$ cat src/rtl/serial_framer_pkg.sv
// Shared types and constants for the serial framer: FSM state encoding,
// default sync word, byte-counter width and the even-parity helper.
package serial_framer_pkg;

  localparam logic [7:0] SYNC_DEFAULT = 8'hA5;
  localparam int         BYTE_CNT_W   = 8;

  typedef enum logic [1:0] {
    ST_HUNT,
    ST_DATA,
    ST_PAR
  } state_t;

  // True when data byte plus its trailing parity bit hold an even number of ones.
  function automatic logic even_parity_ok(input logic [7:0] data, input logic par);
    return ~(^{data, par});
  endfunction

endpackage

$ cat src/rtl/serial_framer_sync_detect.sv
// Serial history register plus sync-word compare; clr wipes the history so
// payload bits of a finished frame can never combine with new bits into a false sync.
module sync_detect
  import serial_framer_pkg::*;
#(
  parameter logic [7:0] SYNC = SYNC_DEFAULT
) (
  input  logic       clk,
  input  logic       rst_n,
  input  logic       d,
  input  logic       clr,
  output logic [7:0] word,
  output logic       match
);

  // The 8-bit window is {hist, d}; the oldest bit would be shifted out before
  // anyone reads it, so only seven bits are stored.
  logic [6:0] hist;

  assign word  = {hist, d};
  assign match = (word == SYNC);

  // NOTE: state registers use non-blocking assignments so every flop samples
  // pre-edge values regardless of block evaluation order.
  always_ff @(posedge clk or negedge rst_n) begin
    if (!rst_n) begin
      hist <= '0;
    end else if (clr) begin
      hist <= '0;
    end else begin
      hist <= word[6:0];
    end
  end

endmodule

$ cat src/rtl/serial_framer.sv
// Serial byte framer: hunts for SYNC, then assembles LEN MSB-first payload bytes.
// Define SERIAL_FRAMER_PARITY_EN to expect an even-parity bit after each payload byte.
module serial_framer
  import serial_framer_pkg::*;
#(
  parameter logic [7:0] SYNC = SYNC_DEFAULT,
  parameter int         LEN  = 4
) (
  input  logic       iCLK,
  input  logic       iRST_N,
  input  logic       iD,
  output logic [7:0] oData,
  output logic       oValid,
  output logic       oFrameDone,
  output logic       oSync,
  output logic       oErr
);

  state_t                  state;
  logic [2:0]              bit_cnt;
  logic [BYTE_CNT_W-1:0]   byte_cnt;
  logic [7:0]              word;
  logic                    match;
  logic [7:0]              byte_val;
  logic                    byte_ok;
  logic                    parity_fail;
  logic                    last_byte;
  logic                    frame_end;
  logic                    clr;
`ifdef SERIAL_FRAMER_PARITY_EN
  logic [7:0]              par_byte;
`endif

  sync_detect #(
    .SYNC (SYNC)
  ) u_sync_detect (
    .clk   (iCLK),
    .rst_n (iRST_N),
    .d     (iD),
    .clr   (clr),
    .word  (word),
    .match (match)
  );

  assign last_byte = (byte_cnt == BYTE_CNT_W'(LEN - 1));

  // A byte is accepted on the edge that samples its last bit (data bit 8, or
  // the parity bit when parity is enabled).
  always_comb begin
    // NOTE: every always_comb output gets a default first so no path can
    // leave it unassigned and infer a latch.
    byte_ok     = 1'b0;
    parity_fail = 1'b0;
    byte_val    = word;
`ifdef SERIAL_FRAMER_PARITY_EN
    byte_val = par_byte;
    if (state == ST_PAR) begin
      byte_ok     = even_parity_ok(par_byte, iD);
      parity_fail = ~byte_ok;
    end
`else
    byte_ok = (state == ST_DATA) && (bit_cnt == 3'd7);
`endif
  end

  assign frame_end = byte_ok && last_byte;
  assign clr       = frame_end || parity_fail;

  always_ff @(posedge iCLK or negedge iRST_N) begin
    if (!iRST_N) begin
      state      <= ST_HUNT;
      bit_cnt    <= '0;
      byte_cnt   <= '0;
      oData      <= 8'h00;
      oValid     <= 1'b0;
      oFrameDone <= 1'b0;
      oSync      <= 1'b0;
      oErr       <= 1'b0;
`ifdef SERIAL_FRAMER_PARITY_EN
      par_byte   <= 8'h00;
`endif
    end else begin
      oValid     <= byte_ok;
      oFrameDone <= frame_end;
      oErr       <= parity_fail;
      if (byte_ok) begin
        oData    <= byte_val;
        byte_cnt <= byte_cnt + BYTE_CNT_W'(1);
      end

      case (state)
        ST_HUNT: begin
          if (match) begin
            state    <= ST_DATA;
            bit_cnt  <= '0;
            byte_cnt <= '0;
            oSync    <= 1'b1;
          end
        end
        ST_DATA: begin
          bit_cnt <= bit_cnt + 3'd1;
          if (bit_cnt == 3'd7) begin
`ifdef SERIAL_FRAMER_PARITY_EN
            par_byte <= word;
            state    <= ST_PAR;
`else
            if (last_byte) begin
              state <= ST_HUNT;
              oSync <= 1'b0;
            end
`endif
          end
        end
`ifdef SERIAL_FRAMER_PARITY_EN
        ST_PAR: begin
          if (parity_fail || last_byte) begin
            state <= ST_HUNT;
            oSync <= 1'b0;
          end else begin
            state <= ST_DATA;
          end
        end
`endif
        default: begin
          state <= ST_HUNT;
          oSync <= 1'b0;
        end
      endcase
    end
  end

endmodule

$ cat config.mk
export PLATFORM = ihp-sg13g2
export DESIGN_NAME = serial_framer
export DESIGN_NICKNAME = d
export VERILOG_FILES = /design/src/rtl/serial_framer_pkg.sv /design/src/rtl/serial_framer_sync_detect.sv /design/src/rtl/serial_framer.sv
export SDC_FILE = /design/constraint.sdc
export NUM_CORES = 1
export LEC_CHECK = 0
export BUFFER_PORTS_ARGS = -buffer_cell sg13g2_buf_2
export CAP_MARGIN = 5
export CORE_UTILIZATION = 56
export CTS_CLUSTER_DIAMETER = 50
export DETAILED_ROUTE_END_ITERATION = 7
export PLACE_DENSITY_LB_ADDON = 0.1
export SLEW_MARGIN = 30
export SYNTH_ARGS = -nofsm -noshare
export SYNTH_HDL_FRONTEND = slang
export SYNTH_SLANG_ARGS = --single-unit
$ cat constraint.sdc
create_clock -name iCLK -period 1.3 [get_ports iCLK]
set_input_delay 0 -clock iCLK [delete_from_list [all_inputs] [get_ports iCLK]]
set_output_delay 0 -clock iCLK [all_outputs]
set_load 0.05 [all_outputs]
=== Word level (Yosys, flattened, before mapping) ===
Index checks and enable logic that the tools add are counted.

* Input bits: 3
* Register bits after elaboration: 31
* Output and inout port bits: 12

* $add $sub $neg: 2
* Mux-type cells: 14
* Reductions and logical operators: 6
* Equal/unequal tests: 7

{| class="wikitable"
|+ Operators by type and width
! operator !! number
|-
| 2-to-1 mux 8 bit || 3
|-
| adder 8 x 1 -> 8 bit, second input constant || 1
|-
| == test 8 x 2 -> 1 bit, second input constant || 1
|-
| == test 8 bit, second input constant || 1
|-
| 2-to-1 mux 7 bit || 1
|-
| 2-to-1 mux 2 bit || 3
|-
| one-hot mux 3 bit (2 select lines) || 1
|-
| != test 2 bit, second input constant || 2
|-
| one-hot mux 2 bit (2 select lines) || 1
|-
| adder 3 x 1 -> 3 bit, second input constant || 1
|-
| == test 3 bit, second input constant || 1
|-
| 2-to-1 mux 1 bit || 3
|-
| 2-to-1 mux 3 bit || 1
|-
| AND reduction 3 bit || 1
|-
| == test 2 x 1 -> 1 bit, second input constant || 1
|-
| logical AND 1 bit || 2
|-
| logical NOT 2 bit || 1
|-
| != test 2 x 1 -> 1 bit, second input constant || 1
|-
| one-hot mux 1 bit (2 select lines) || 1
|-
| AND reduction 2 bit || 1
|-
| nonzero test 2 bit || 1
|}

=== Longest topological paths before layout ===
Gate-level depths: netlist (run 1).

* Word-level depth: 5
* Depth in mapped cells: 5
* Depth with buffers taken out: 4

=== Modules after synthesis ===
From an unflattened synthesis (run 1), not the netlist that was laid out.

* Cells, all modules: 106
* Area total of the unflattened synthesis: 2258.9 µm²

{| class="wikitable"
|+ Modules (own cells, without submodules)
! module !! area each (µm²) !! cells an instance !! sequential area each (µm²) !! times used
|-
| serial_framer || 1789.0 || 86 || 1077.8 || 1
|-
| sync_detect || 469.9 || 20 || 342.9 || 1
|}

=== Least setup slack after synthesis (run 1) ===
Ideal clock, no wire load.

* Path type: reg-to-reg
* Start: register oSync (netlist name)
* End: register oData[5]
* Required time: 1.176 ns
* Cell stages (with the launch flop): 5
* Buffers on the path: 2
* Data arrival time: 0.952 ns
* Path slack: 0.224 ns
* Path through: dfrbpq_1 > and4_1 > buf_8 > buf_4 > mux2_2

{| class="wikitable"
|+ RTL lines
! element !! RTL line !! source
|-
| end signal: assignment || serial_framer.sv:87 || <nowiki>oData <= byte_val;</nowiki>
|-
| end: declaration || serial_framer.sv:12 || <nowiki>output logic [7:0] oData,</nowiki>
|}

==> results of run 1 <==
## layer usage
layer   wire length [µm]  global-route usage, %  part of all wire, %  vias to the layer above
Metal5                 3                      0                 0.10                        -
Metal4                67                  0.210                  2.2                        2
Metal3              1350                   8.39                   45                       19
Metal2              1580                   12.4                   53                      322
Metal1                 -                      -                    -                      420
## worst max-delay path: cells and delay by family (launching register included)
family / cells / cell delay [ps]
flops: 1 / 250
simple gates: 3 / 470
xor+xnor: 1 / 130
buf+inv: 1 / 140
## power by group through the flow
stage | clock [mW] | combinational (mW) | sequential (mW)
2_1_floorplan | 0 | 0.229 | 1.79
3_3_place_gp | 0 | 0.475 | 1.67
3_5_place_dp | 0 | 0.486 | 1.68
4_1_cts | 0.352 | 0.491 | 1.66
5_1_grt | 0.391 | 0.526 | 1.69
6_report | 0.341 | 0.486 | 1.66
## registers in the layout (all words and copies together) (netlist names)
name	flops
bit_cnt	3
byte_cnt	8
oData	8
oFrameDone	1
oSync	1
oValid	1
u_sync_detect.hist	7
## synthesized netlist by cell type
master and n:
dfrbpq_1 29, and2_1 11, nor2_1 9, mux2_1 7, xor2_1 7, nand3_1 5, nand4_1 5, nand2_1 4
inv_1 3, o21ai_1 3, and4_1 2, buf_1 2, nand2b_1 2, nor2b_1 2, a21oi_1 1, a22oi_1 1
buf_2 1, buf_4 1, buf_8 1, mux2_2 1, nor2_2 1, nor4_1 1, tielo 1, xnor2_1 1
## area by class of cell
cell class                      count  area (µm²)  share of cell area, %
Inverter                            3        16.3                  0.668
Clock inverter                      3        16.3                  0.668
Multi-Input combinational cell     63         691                   28.3
Tie cell                            1        7.26                  0.297
Timing Repair Buffer               23         210                   8.61
Clock buffer                        9        81.6                   3.34
Sequential cell                    29        1420                   58.1
## kinds of logic (layout without fill, tap and decap cells)
family / Yosys count / in the layout
and+or+nand+nor: 42 / 42
xor gates and xnor gates: 8 / 8
other: 1 / 1
muxes: 8 / 8
AOI/OAI and AO/OA: 5 / 5
buffers and inverters: 8 / 38
DFF: 29 / 29
## per-stage QoR
stage                     setup WS [ps]  instance area [µm²]
final                               177                 2440
after global routing               96.5                 2440
after CTS                           194                 2440
after detailed placement            212                 2310
after global placement              254                 2310
after floorplan                     224                 2200
## worst max path at each step
stage	startpoint	endpoint	slack (ps)	depth (start not counted)
2_1_floorplan	oSync	oData[5]	220	4
3_3_place_gp	oSync	byte_cnt[4]	250	5
3_5_place_dp	bit_cnt[0]	byte_cnt[4]	210	5
4_1_cts	oSync	byte_cnt[4]	190	5
5_1_grt	oSync	byte_cnt[4]	100	5
6_report	oSync	byte_cnt[4]	180	5
## placed cells by master (no fill, tap or decap), types with 2 or more instances in the layout
cell	instances
buf_2	23
nand4_1	5
mux2_1	7
dlygate4sd3_1	2
nand3_1	5
nor2_1	9
inv_1	6
and4_1	2
nand2_1	4
xor2_1	7
nor2b_1	2
o21ai_1	3
nand2b_1	2
and2_1	11
buf_1	7
dfrbpq_1	29
==> metrics.csv, run 1 <==
stage,metric,value,unit
cts,cts_max_level,3,
die,io_pins,15,
synthesis,synth_comb_area_leader,simple AND/OR/NAND/NOR gates,
synthesis,ys_seq_area_share,64.7,%
cts,post_cts_resized,0,
pwr,power.total,2.49,mW
cts,insertion_delay,240,ps
route,drc,0,
worst_setup_path,reg2reg_depth,5,
worst_setup_path,critPathRequiredTime,1410,ps
pwr,power_density,1020,nW/µm²
route,vias,763,
cts,root_buffer,buf_2,
timing,worst_pin_slew,236,ps
synthesis,synth_top_area_share,64.7,%
cts,cts.sinks,29,
global_routing,grt_max_degree,9,
worst_setup_path,arrival,1230,ps
route,wl_per_cell,22.9,µm
worst_setup_path,r2r_slack,180,ps
pwr,p_leak,93.4,nW
worst_hold_path,worst_hold_path_type,flip-flop to flip-flop,
synthesis,synthSimpleGateAreaFrac,17.3,%
timing,period_needed,1120,ps
pwr,p_sw_share,24.7,%
die,die-area,9530,µm²
die,row_count,16,
layout,final.fill_count,193,
timing,slew_viol_final,0,
timing,slew_headroom,90.6,%
worst_setup_path,end_kind,flip-flop,
status,run_status,"complete, no violations",
worst_setup_path,cp_max_fo,7,
timing,rsz0062_at_grt,false,
layout,final_cells,131,
layout,nNetsFinal,133,
timing,hold-worst-slack,287,ps
die,start_util,58.7,%
synthesis,yosysWarnings,1,
cts,hold_buffers,2,
global_routing,grt_use_total,5.11,%
place,portBuffers,13,
synthesis,synth.cell_area,2200,µm²
worst_hold_path,hold_end,u_sync_detect.hist[6],
timing,setup_tns,0,ps
route,drt_iter0_drc,60,
timing,finalHoldViolCount,0,
worst_setup_path,worstReg2RegEnd,byte_cnt[4],
pwr,p_int,1.87,mW
cts,cts_tree,done,
synthesis,synthCells,101,
cts,clk_path_buf_depth,2,
synthesis,ys_ff_latch,29,
place,gp_congestion,0.471,
pwr,pwr-share-clk,13.7,%
route,drtAntennaViolNets,0,
synthesis,synth_nets,104,
global_routing,overflow,0,
layout,fin_util,65.3,%
synthesis,syn_avg_cell_area,21.8,µm²
worst_setup_path,crit_type,flip-flop to flip-flop,
layout,n_antenna_cell,0,
worst_setup_path,r2r_start,oSync,
layout,drive_gt1_share,19.1,%
synthesis,synth_top_area_cell,dfrbpq_1,
pwr,switching_power,615,µW
worst_hold_path,hold_depth,1,
global_routing,grt_pass1_wl,4980,µm
route,drt_wl_total,3000,µm
route,drt_first_pass_iters,4,
die,die_h,97.6,µm
timing,setup_violations,0,
synthesis,synth_xor_area_share,5.28,%
layout,syn_to_final_growth,11.2,%
cts,clkTransAtPathRegs,50,ps
synthesis,synthMuxAreaShare,6.69,%
worst_setup_path,critPathLaunchType,flip-flop,
worst_setup_path,path_cells,"and4_1, buf_2, nand4_1, xor2_1, nor2_1",
cts,cts_buffers,9,
cts,post-cts-setup-buffers,0,
timing,max_freq,0.891,GHz
route,avgViaCountPerCell,5.82,
die,core_area,3740,µm²
timing,drv_fanout,0,
pwr,power_frac_comb,19.5,%
place,dpl.hpwl,2220,µm
synthesis,yosys-top-cells-area,"dfrbpq_1 65%, mux2_1 5.8%, xor2_1 4.6%, and2_1 4.5%, nor2_1 3.0%",
global_routing,antenna_found_initial,0,
pwr,power_frac_seq,66.8,%
run,maxCapViolCount,0,
synthesis,synth_compound_area_share,2.15,%
place,placed_cells,117,
pwr,irDropWorstVdd,5310,µV
die,die_x,97.6,µm
worst_setup_path,slowest_delay,260,ps
timing,post-route-period-util,86.4,%
die,tapCellCount,0,
global_routing,grt_pass1_vias,845,
timing,fin_skew,8.80,ps
worst_setup_path,slowest_stage,and4_1,
worst_hold_path,hold_path_startpoint,u_sync_detect.hist[5],
synthesis,synth_cell_types,24,
Note: power is estimated with default switching activity, not from simulation.
==> inputs of run 2 (changes only) <==
--- a/config.mk
+++ b/config.mk
@@ -7,11 +7,14 @@
 export LEC_CHECK = 0
 export BUFFER_PORTS_ARGS = -buffer_cell sg13g2_buf_2
 export CAP_MARGIN = 5
-export CORE_UTILIZATION = 56
+export CELL_PAD_IN_SITES_DETAIL_PLACEMENT = 0
+export CELL_PAD_IN_SITES_GLOBAL_PLACEMENT = 1
+export CORE_UTILIZATION = 47
 export CTS_CLUSTER_DIAMETER = 50
 export DETAILED_ROUTE_END_ITERATION = 7
 export PLACE_DENSITY_LB_ADDON = 0.1
 export SLEW_MARGIN = 30
 export SYNTH_ARGS = -nofsm -noshare
 export SYNTH_HDL_FRONTEND = slang
+export SYNTH_HIERARCHICAL = 1
 export SYNTH_SLANG_ARGS = --single-unit
==> metrics.csv, run 2 <==
stage,metric,value,unit
status,run_status,"complete, no violations",
layout,syn_to_final_growth,11.2,%
layout,nNetsFinal,139,
layout,final_cells,137,
route,wl_metal3,1580,µm
global_routing,antenna_found_initial,0,
timing,post-route-period-util,88.5,%
worst_setup_path,r2r_slack,150,ps
timing,slew_headroom,88.9,%
timing,finalHoldViolCount,0,
route,drtAntennaViolNets,0,
synthesis,yosysWarnings,4,
cts,post_cts_resized,0,
synthesis,synthCells,106,
synthesis,synth-main-ff-cell,dfrbpq_1,
cts,clk_path_buf_depth,2,
die,die_x,104,µm
die,core_area,4410,µm²
route,drc,0,
cts,cts_tree,done,
worst_setup_path,critPathRequiredTime,1410,ps
place,pre_cts_ws,155,ps
cts,cts_buffers,9,
timing,setup_tns,0,ps
synthesis,ys_ff_latch,29,
layout,final.fill_count,231,
route,drt_first_pass_iters,2,
synthesis,synth_cell_types,26,
pwr,p_leak,132,nW
layout,top_regs,"byte_cnt (8), oData (8), u_sync_detect/hist (7)",
cts,clkTransAtPathRegs,50,ps
layout,n_antenna_cell,0,
worst_setup_path,arrival,1260,ps
global_routing,grt_use_total,4.55,%
route,avgViaCountPerCell,5.85,
die,start_util,51.2,%
global_routing,grt_pass1_wl,5070,µm
die,row_count,17,
route,drt_wl_total,3100,µm
timing,period_needed,1150,ps
cts,post-cts-setup-buffers,0,
place,dpl.hpwl,2180,µm
cts,cts.sinks,29,
synthesis,yosysMostFrequentCell,dfrbpq_1,
cts,hold_buffers,1,
worst_setup_path,crit_type,flip-flop to flip-flop,
place,gp_congestion,0.470,
synthesis,synth_commonest_cells,"29 x dfrbpq_1, 12 x mux2_1, 9 x nor2b_1",
route,wl_per_cell,22.7,µm
timing,slew_viol_final,0,
die,io_pins,15,
synthesis,synth_top_area_share,62.9,%
timing,setup_violations,0,
die,die_h,104,µm
global_routing,overflow,0,
layout,seq_area,1420,µm²
pwr,power.total,2.46,mW
die,die-area,10900,µm²
worst_setup_path,critPathLaunchType,flip-flop,
synthesis,syn_avg_cell_area,21.3,µm²
die,tapCellCount,0,
cts,insertion_delay,230,ps
worst_setup_path,end_kind,flip-flop,
timing,max_freq,0.869,GHz
timing,setup_slack,149,ps
route,vias,802,
global_routing,grt_max_degree,9,
synthesis,synth_nets,109,
run,maxCapViolCount,0,
global_routing,grt_pass1_vias,868,
route,wl_metal2,1500,µm
worst_setup_path,cp_max_fo,8,
synthesis,synth.cell_area,2260,µm²
layout,multi_input_area,735,µm²
layout,fin_util,57.0,%
timing,drv_fanout,0,
pwr,irDropWorstVdd,7290,µV
pwr,power_density,978,nW/µm²
worst_hold_path,worst_hold_path_type,flip-flop to flip-flop,
place,placed_cells,123,
cts,root_buffer,buf_2,
place,portBuffers,13,
cts,cts_max_level,3,
layout,drive_gt1_share,19.0,%
timing,fin_skew,8.22,ps
timing,worst_pin_slew,278,ps
timing,rsz0062_at_grt,false,
layout,mostFrequentLayoutCell,dfrbpq_1,
route,dr_wl_metal4,27,µm
synthesis,yosys-top-cells-area,"dfrbpq_1 63%, mux2_1 9.6%, nor2b_1 3.6%, o21ai_1 2.8%, nor2_1 2.6%",
synthesis,synth_top_area_cell,dfrbpq_1,
layout,final_cell_mix,"29 x dfrbpq_1, 22 x buf_2, 12 x mux2_1",
route,drt_iter0_drc,37,
synthesis,ys_seq_area_share,62.9,%
[run 2: layout make-up]
class,instances,area share [%]
flip-flops and latches,29,56.5
multi-input cells,65,29.2
repair buffers,23,8.30
clock buffers,9,3.25
inverters,7,1.73
clock inverters,3,0.650
tie cells,1,0.289
[run 2: worst paths after layout]
check,startpoint,end,cells after the start
min in group asynchronous,iRST_N,byte_cnt[3],2
worst max register to register,oSync,u_sync_detect/hist[0],6
worst min register to register,u_sync_detect/hist[2],u_sync_detect/hist[3],1
worst min-delay path,u_sync_detect/hist[2],u_sync_detect/hist[3],1
worst max-delay path,oSync,u_sync_detect/hist[0],6
max in group asynchronous,iRST_N,u_sync_detect/hist[2],3
[run 2: per-stage QoR]
step | instance area [µm²] | hold WS, ps
2_1_floorplan | 2260 | 90.1
3_5_place_dp | 2380 | 176
6_report | 2510 | 284
3_3_place_gp | 2380 | 172
5_1_grt | 2510 | 298
4_1_cts | 2500 | 7.74
[run 2: logic make-up (layout without fill, tap and decap cells)]
family	after synthesis	in the layout	synth area share [%]
simple gates	41	41	17.9
flops	29	29	62.9
compound gates	12	12	4.98
mux	12	12	9.64
buf+inv	11	42	4.26
other cells	1	1	0.321
[run 2: metal layers]
layer / global-route usage [%] / share of wire [%] / vias to the layer above
Metal5: 0 / 0 / -
Metal4: 0 / 0.87 / 0
Metal3: 7.98 / 51 / 6
Metal2: 10.5 / 48 / 356
Metal1: - / - / 440
[run 2: power breakdown]
part           switching, mW  internal (mW)
Combinational          0.308          0.192
Clock                  0.203          0.142
Sequential             0.113           1.50
Total                  0.623           1.83
[run 2: worst max-delay path, cell delays in order (launching register included)]
cell,delay [ps]
dfrbpq_1,260
nand4_1,140
buf_1,170
inv_4,80
and4_1,150
buf_1,170
nor2b_1,60
==> inputs of run 3 (changes only) <==
--- a/config.mk
+++ b/config.mk
@@ -5,11 +5,12 @@
 export SDC_FILE = /design/constraint.sdc
 export NUM_CORES = 1
 export LEC_CHECK = 0
+export ABC_AREA = 1
 export BUFFER_PORTS_ARGS = -buffer_cell sg13g2_buf_2
-export CAP_MARGIN = 5
+export CAP_MARGIN = 20
 export CELL_PAD_IN_SITES_DETAIL_PLACEMENT = 0
 export CELL_PAD_IN_SITES_GLOBAL_PLACEMENT = 1
-export CORE_UTILIZATION = 47
+export CORE_UTILIZATION = 46
 export CTS_CLUSTER_DIAMETER = 50
 export DETAILED_ROUTE_END_ITERATION = 7
 export PLACE_DENSITY_LB_ADDON = 0.1
==> metrics.csv, run 3 <==
stage,metric,value,unit
timing,slew_viol_final,0,
synthesis,syn_avg_cell_area,20.2,µm²
synthesis,synth-main-ff-cell,dfrbpq_1,
die,start_util,49.5,%
cts,cts.sinks,29,
route,drtAntennaViolNets,0,
synthesis,synth_xor_area_share,0,%
cts,cts_tree,done,
worst_hold_path,hold_depth,1,
cts,insertion_delay,230,ps
timing,hold-worst-slack,302,ps
synthesis,yosys-top-cells-area,"dfrbpq_1 66%, mux2_1 6.7%, nor2b_1 4.2%, nor2_1 3.7%, nand2_2 2.5%",
global_routing,grt_pass1_wl,5280,µm
worst_setup_path,crit_family,simple AND/OR/NAND/NOR gates,
layout,mostFrequentLayoutCell,dfrbpq_1,
timing,setup_tns,0,ps
global_routing,grt_max_degree,9,
die,row_count,17,
route,drc,0,
worst_setup_path,cp_max_fo,5,
global_routing,use_metal2,11.1,%
die,io_pins,15,
layout,multi_input_area,657,µm²
cts,clk_path_buf_depth,2,
status,run_status,"complete, no violations",
layout,n_antenna_cell,0,
synthesis,synth_commonest_cells,"29 x dfrbpq_1, 11 x nor2_1, 10 x nor2b_1",
die,die_h,104,µm
synthesis,synth_cell_types,19,
global_routing,grt_use_total,4.84,%
layout,drive_gt1_share,26.8,%
synthesis,synth_compound_area_share,2.51,%
timing,post-route-period-util,89.8,%
route,drt_first_pass_iters,4,
pwr,irDropWorstVdd,3020,µV
synthesis,ys_seq_area_share,65.6,%
global_routing,grt_pass1_vias,873,
pwr,power.total,1.61,mW
worst_setup_path,slowest_stage,dfrbpq_1,
layout,final_cell_mix,"29 x dfrbpq_1, 23 x buf_2, 12 x inv_1",
worst_setup_path,crit_type,flip-flop to flip-flop,
synthesis,yosysWarnings,4,
route,avgViaCountPerCell,5.65,
synthesis,synthSimpleGateAreaFrac,20.6,%
cts,cts_buffers,9,
timing,worst_pin_slew,225,ps
synthesis,synth.cell_area,2170,µm²
timing,fin_skew,7.12,ps
timing,slew_headroom,91.0,%
global_routing,overflow,0,
route,wl_per_cell,22.5,µm
global_routing,antenna_found_initial,0,
worst_hold_path,worst_hold_path_type,flip-flop to flip-flop,
place,gp_congestion,0.471,
die,tapCellCount,0,
worst_setup_path,slowest_delay,220,ps
global_routing,metal4_usage,0,%
global_routing,grt.busiest_layer,Metal2,
die,die-area,10700,µm²
worst_setup_path,cpMostUsedCell,nor3_2,
layout,nNetsFinal,144,
timing,setup_violations,0,
timing,rsz0062_at_grt,true,
synthesis,synthMuxAreaShare,6.70,%
worst_setup_path,path_cells,"inv_2, nor3_2, nand4_1, buf_4, nor3_2, nand3_1, nand2b_1, nor2b_1",
worst_setup_path,critPathLaunchType,flip-flop,
die,core_area,4380,µm²
global_routing,use_metal3,8.55,%
timing,drv_fanout,0,
cts,cts_max_level,3,
pwr,power_density,645,nW/µm²
worst_setup_path,critPathRequiredTime,1410,ps
worst_setup_path,crit_buf_inv,2,
pwr,p_leak,129,nW
run,maxCapViolCount,0,
worst_setup_path,reg2reg_depth,8,
synthesis,synth_nets,110,
cts,clkTransAtPathRegs,50,ps
synthesis,synth_top_area_cell,dfrbpq_1,
place,dpl.hpwl,2400,µm
timing,max_freq,0.856,GHz
timing,period_needed,1170,ps
layout,final.fill_count,247,
route,vias,803,
layout,seq_area,1420,µm²
worst_setup_path,path_depth,8,
die,die_x,104,µm
worst_setup_path,arrival,1280,ps
worst_setup_path,end_kind,flip-flop,
synthesis,synth_top_area_share,65.6,%
synthesis,yosysMostFrequentCell,dfrbpq_1,
layout,top_regs,"byte_cnt (8), oData (8), u_sync_detect/hist (7)",
synthesis,synthCells,107,
route,drt_wl_total,3190,µm
synthesis,ys_ff_latch,29,
layout,syn_to_final_growth,15.1,%
route,drt_iter0_drc,19,
place,portBuffers,13,
cts,root_buffer,buf_2,
synthesis,synth_comb_area_leader,simple AND/OR/NAND/NOR gates,
timing,finalHoldViolCount,0,
-- run 3: layer usage --
metal	wire length (µm)	share of wire (%)
Metal5	0	0
Metal4	7	0.22
Metal3	1520	48
Metal2	1660	52
-- run 3: logic make-up after synthesis --
logic type | after synthesis
buf+inv | 15
mux | 8
flops | 29
compound gates | 6
simple gates | 48
other cells | 1
-- run 3: worst paths after layout --
kind,slack [ps],startpoint,endpoint
worst min register to register,300,u_sync_detect/hist[4],u_sync_detect/hist[5]
worst max-delay path,130,oSync,byte_cnt[7]
min in group asynchronous,360,iRST_N,byte_cnt[1]
max in group asynchronous,640,iRST_N,bit_cnt[1]
worst max register to register,130,oSync,byte_cnt[7]
worst min-delay path,300,u_sync_detect/hist[4],u_sync_detect/hist[5]
-- run 3: final cells by class --
cell class	instances	area share, %
Timing Repair Buffer	26	9.61
Inverter	12	2.84
Tie cell	1	0.291
Sequential cell	29	57.0
Clock inverter	3	0.655
Clock buffer	9	3.28
Multi-Input combinational cell	62	26.3
-- run 3: per-stage QoR --
stage | setup slack [ps] | cells | utilization, % | cell area [µm²]
2_1_floorplan | 80.6 | 107 | - | 2180
3_3_place_gp | 143 | 127 | 53.6 | 2350
3_5_place_dp | 115 | 127 | 53.6 | 2350
4_1_cts | 88.4 | 140 | 56.2 | 2460
5_1_grt | -33.4 | 142 | 56.9 | 2490
6_report | 132 | 142 | 56.9 | 2490
-- run 3: what timing repair did --
item / CTS / global route
endpoints found under the hold margin: 2 / 3
hold buffers: 1 / 1
setup endpoints to repair: 0 / 9
resized for setup: 0 / 1
setup buffers: 0 / 1
-- run 3: where the power goes --
group,total [mW],switching [mW],internal (mW)
Clock,0.341,0.199,0.142
Sequential,1.20,0.00998,1.19
Combinational,0.0698,0.0449,0.0249
Total,1.61,0.254,1.35
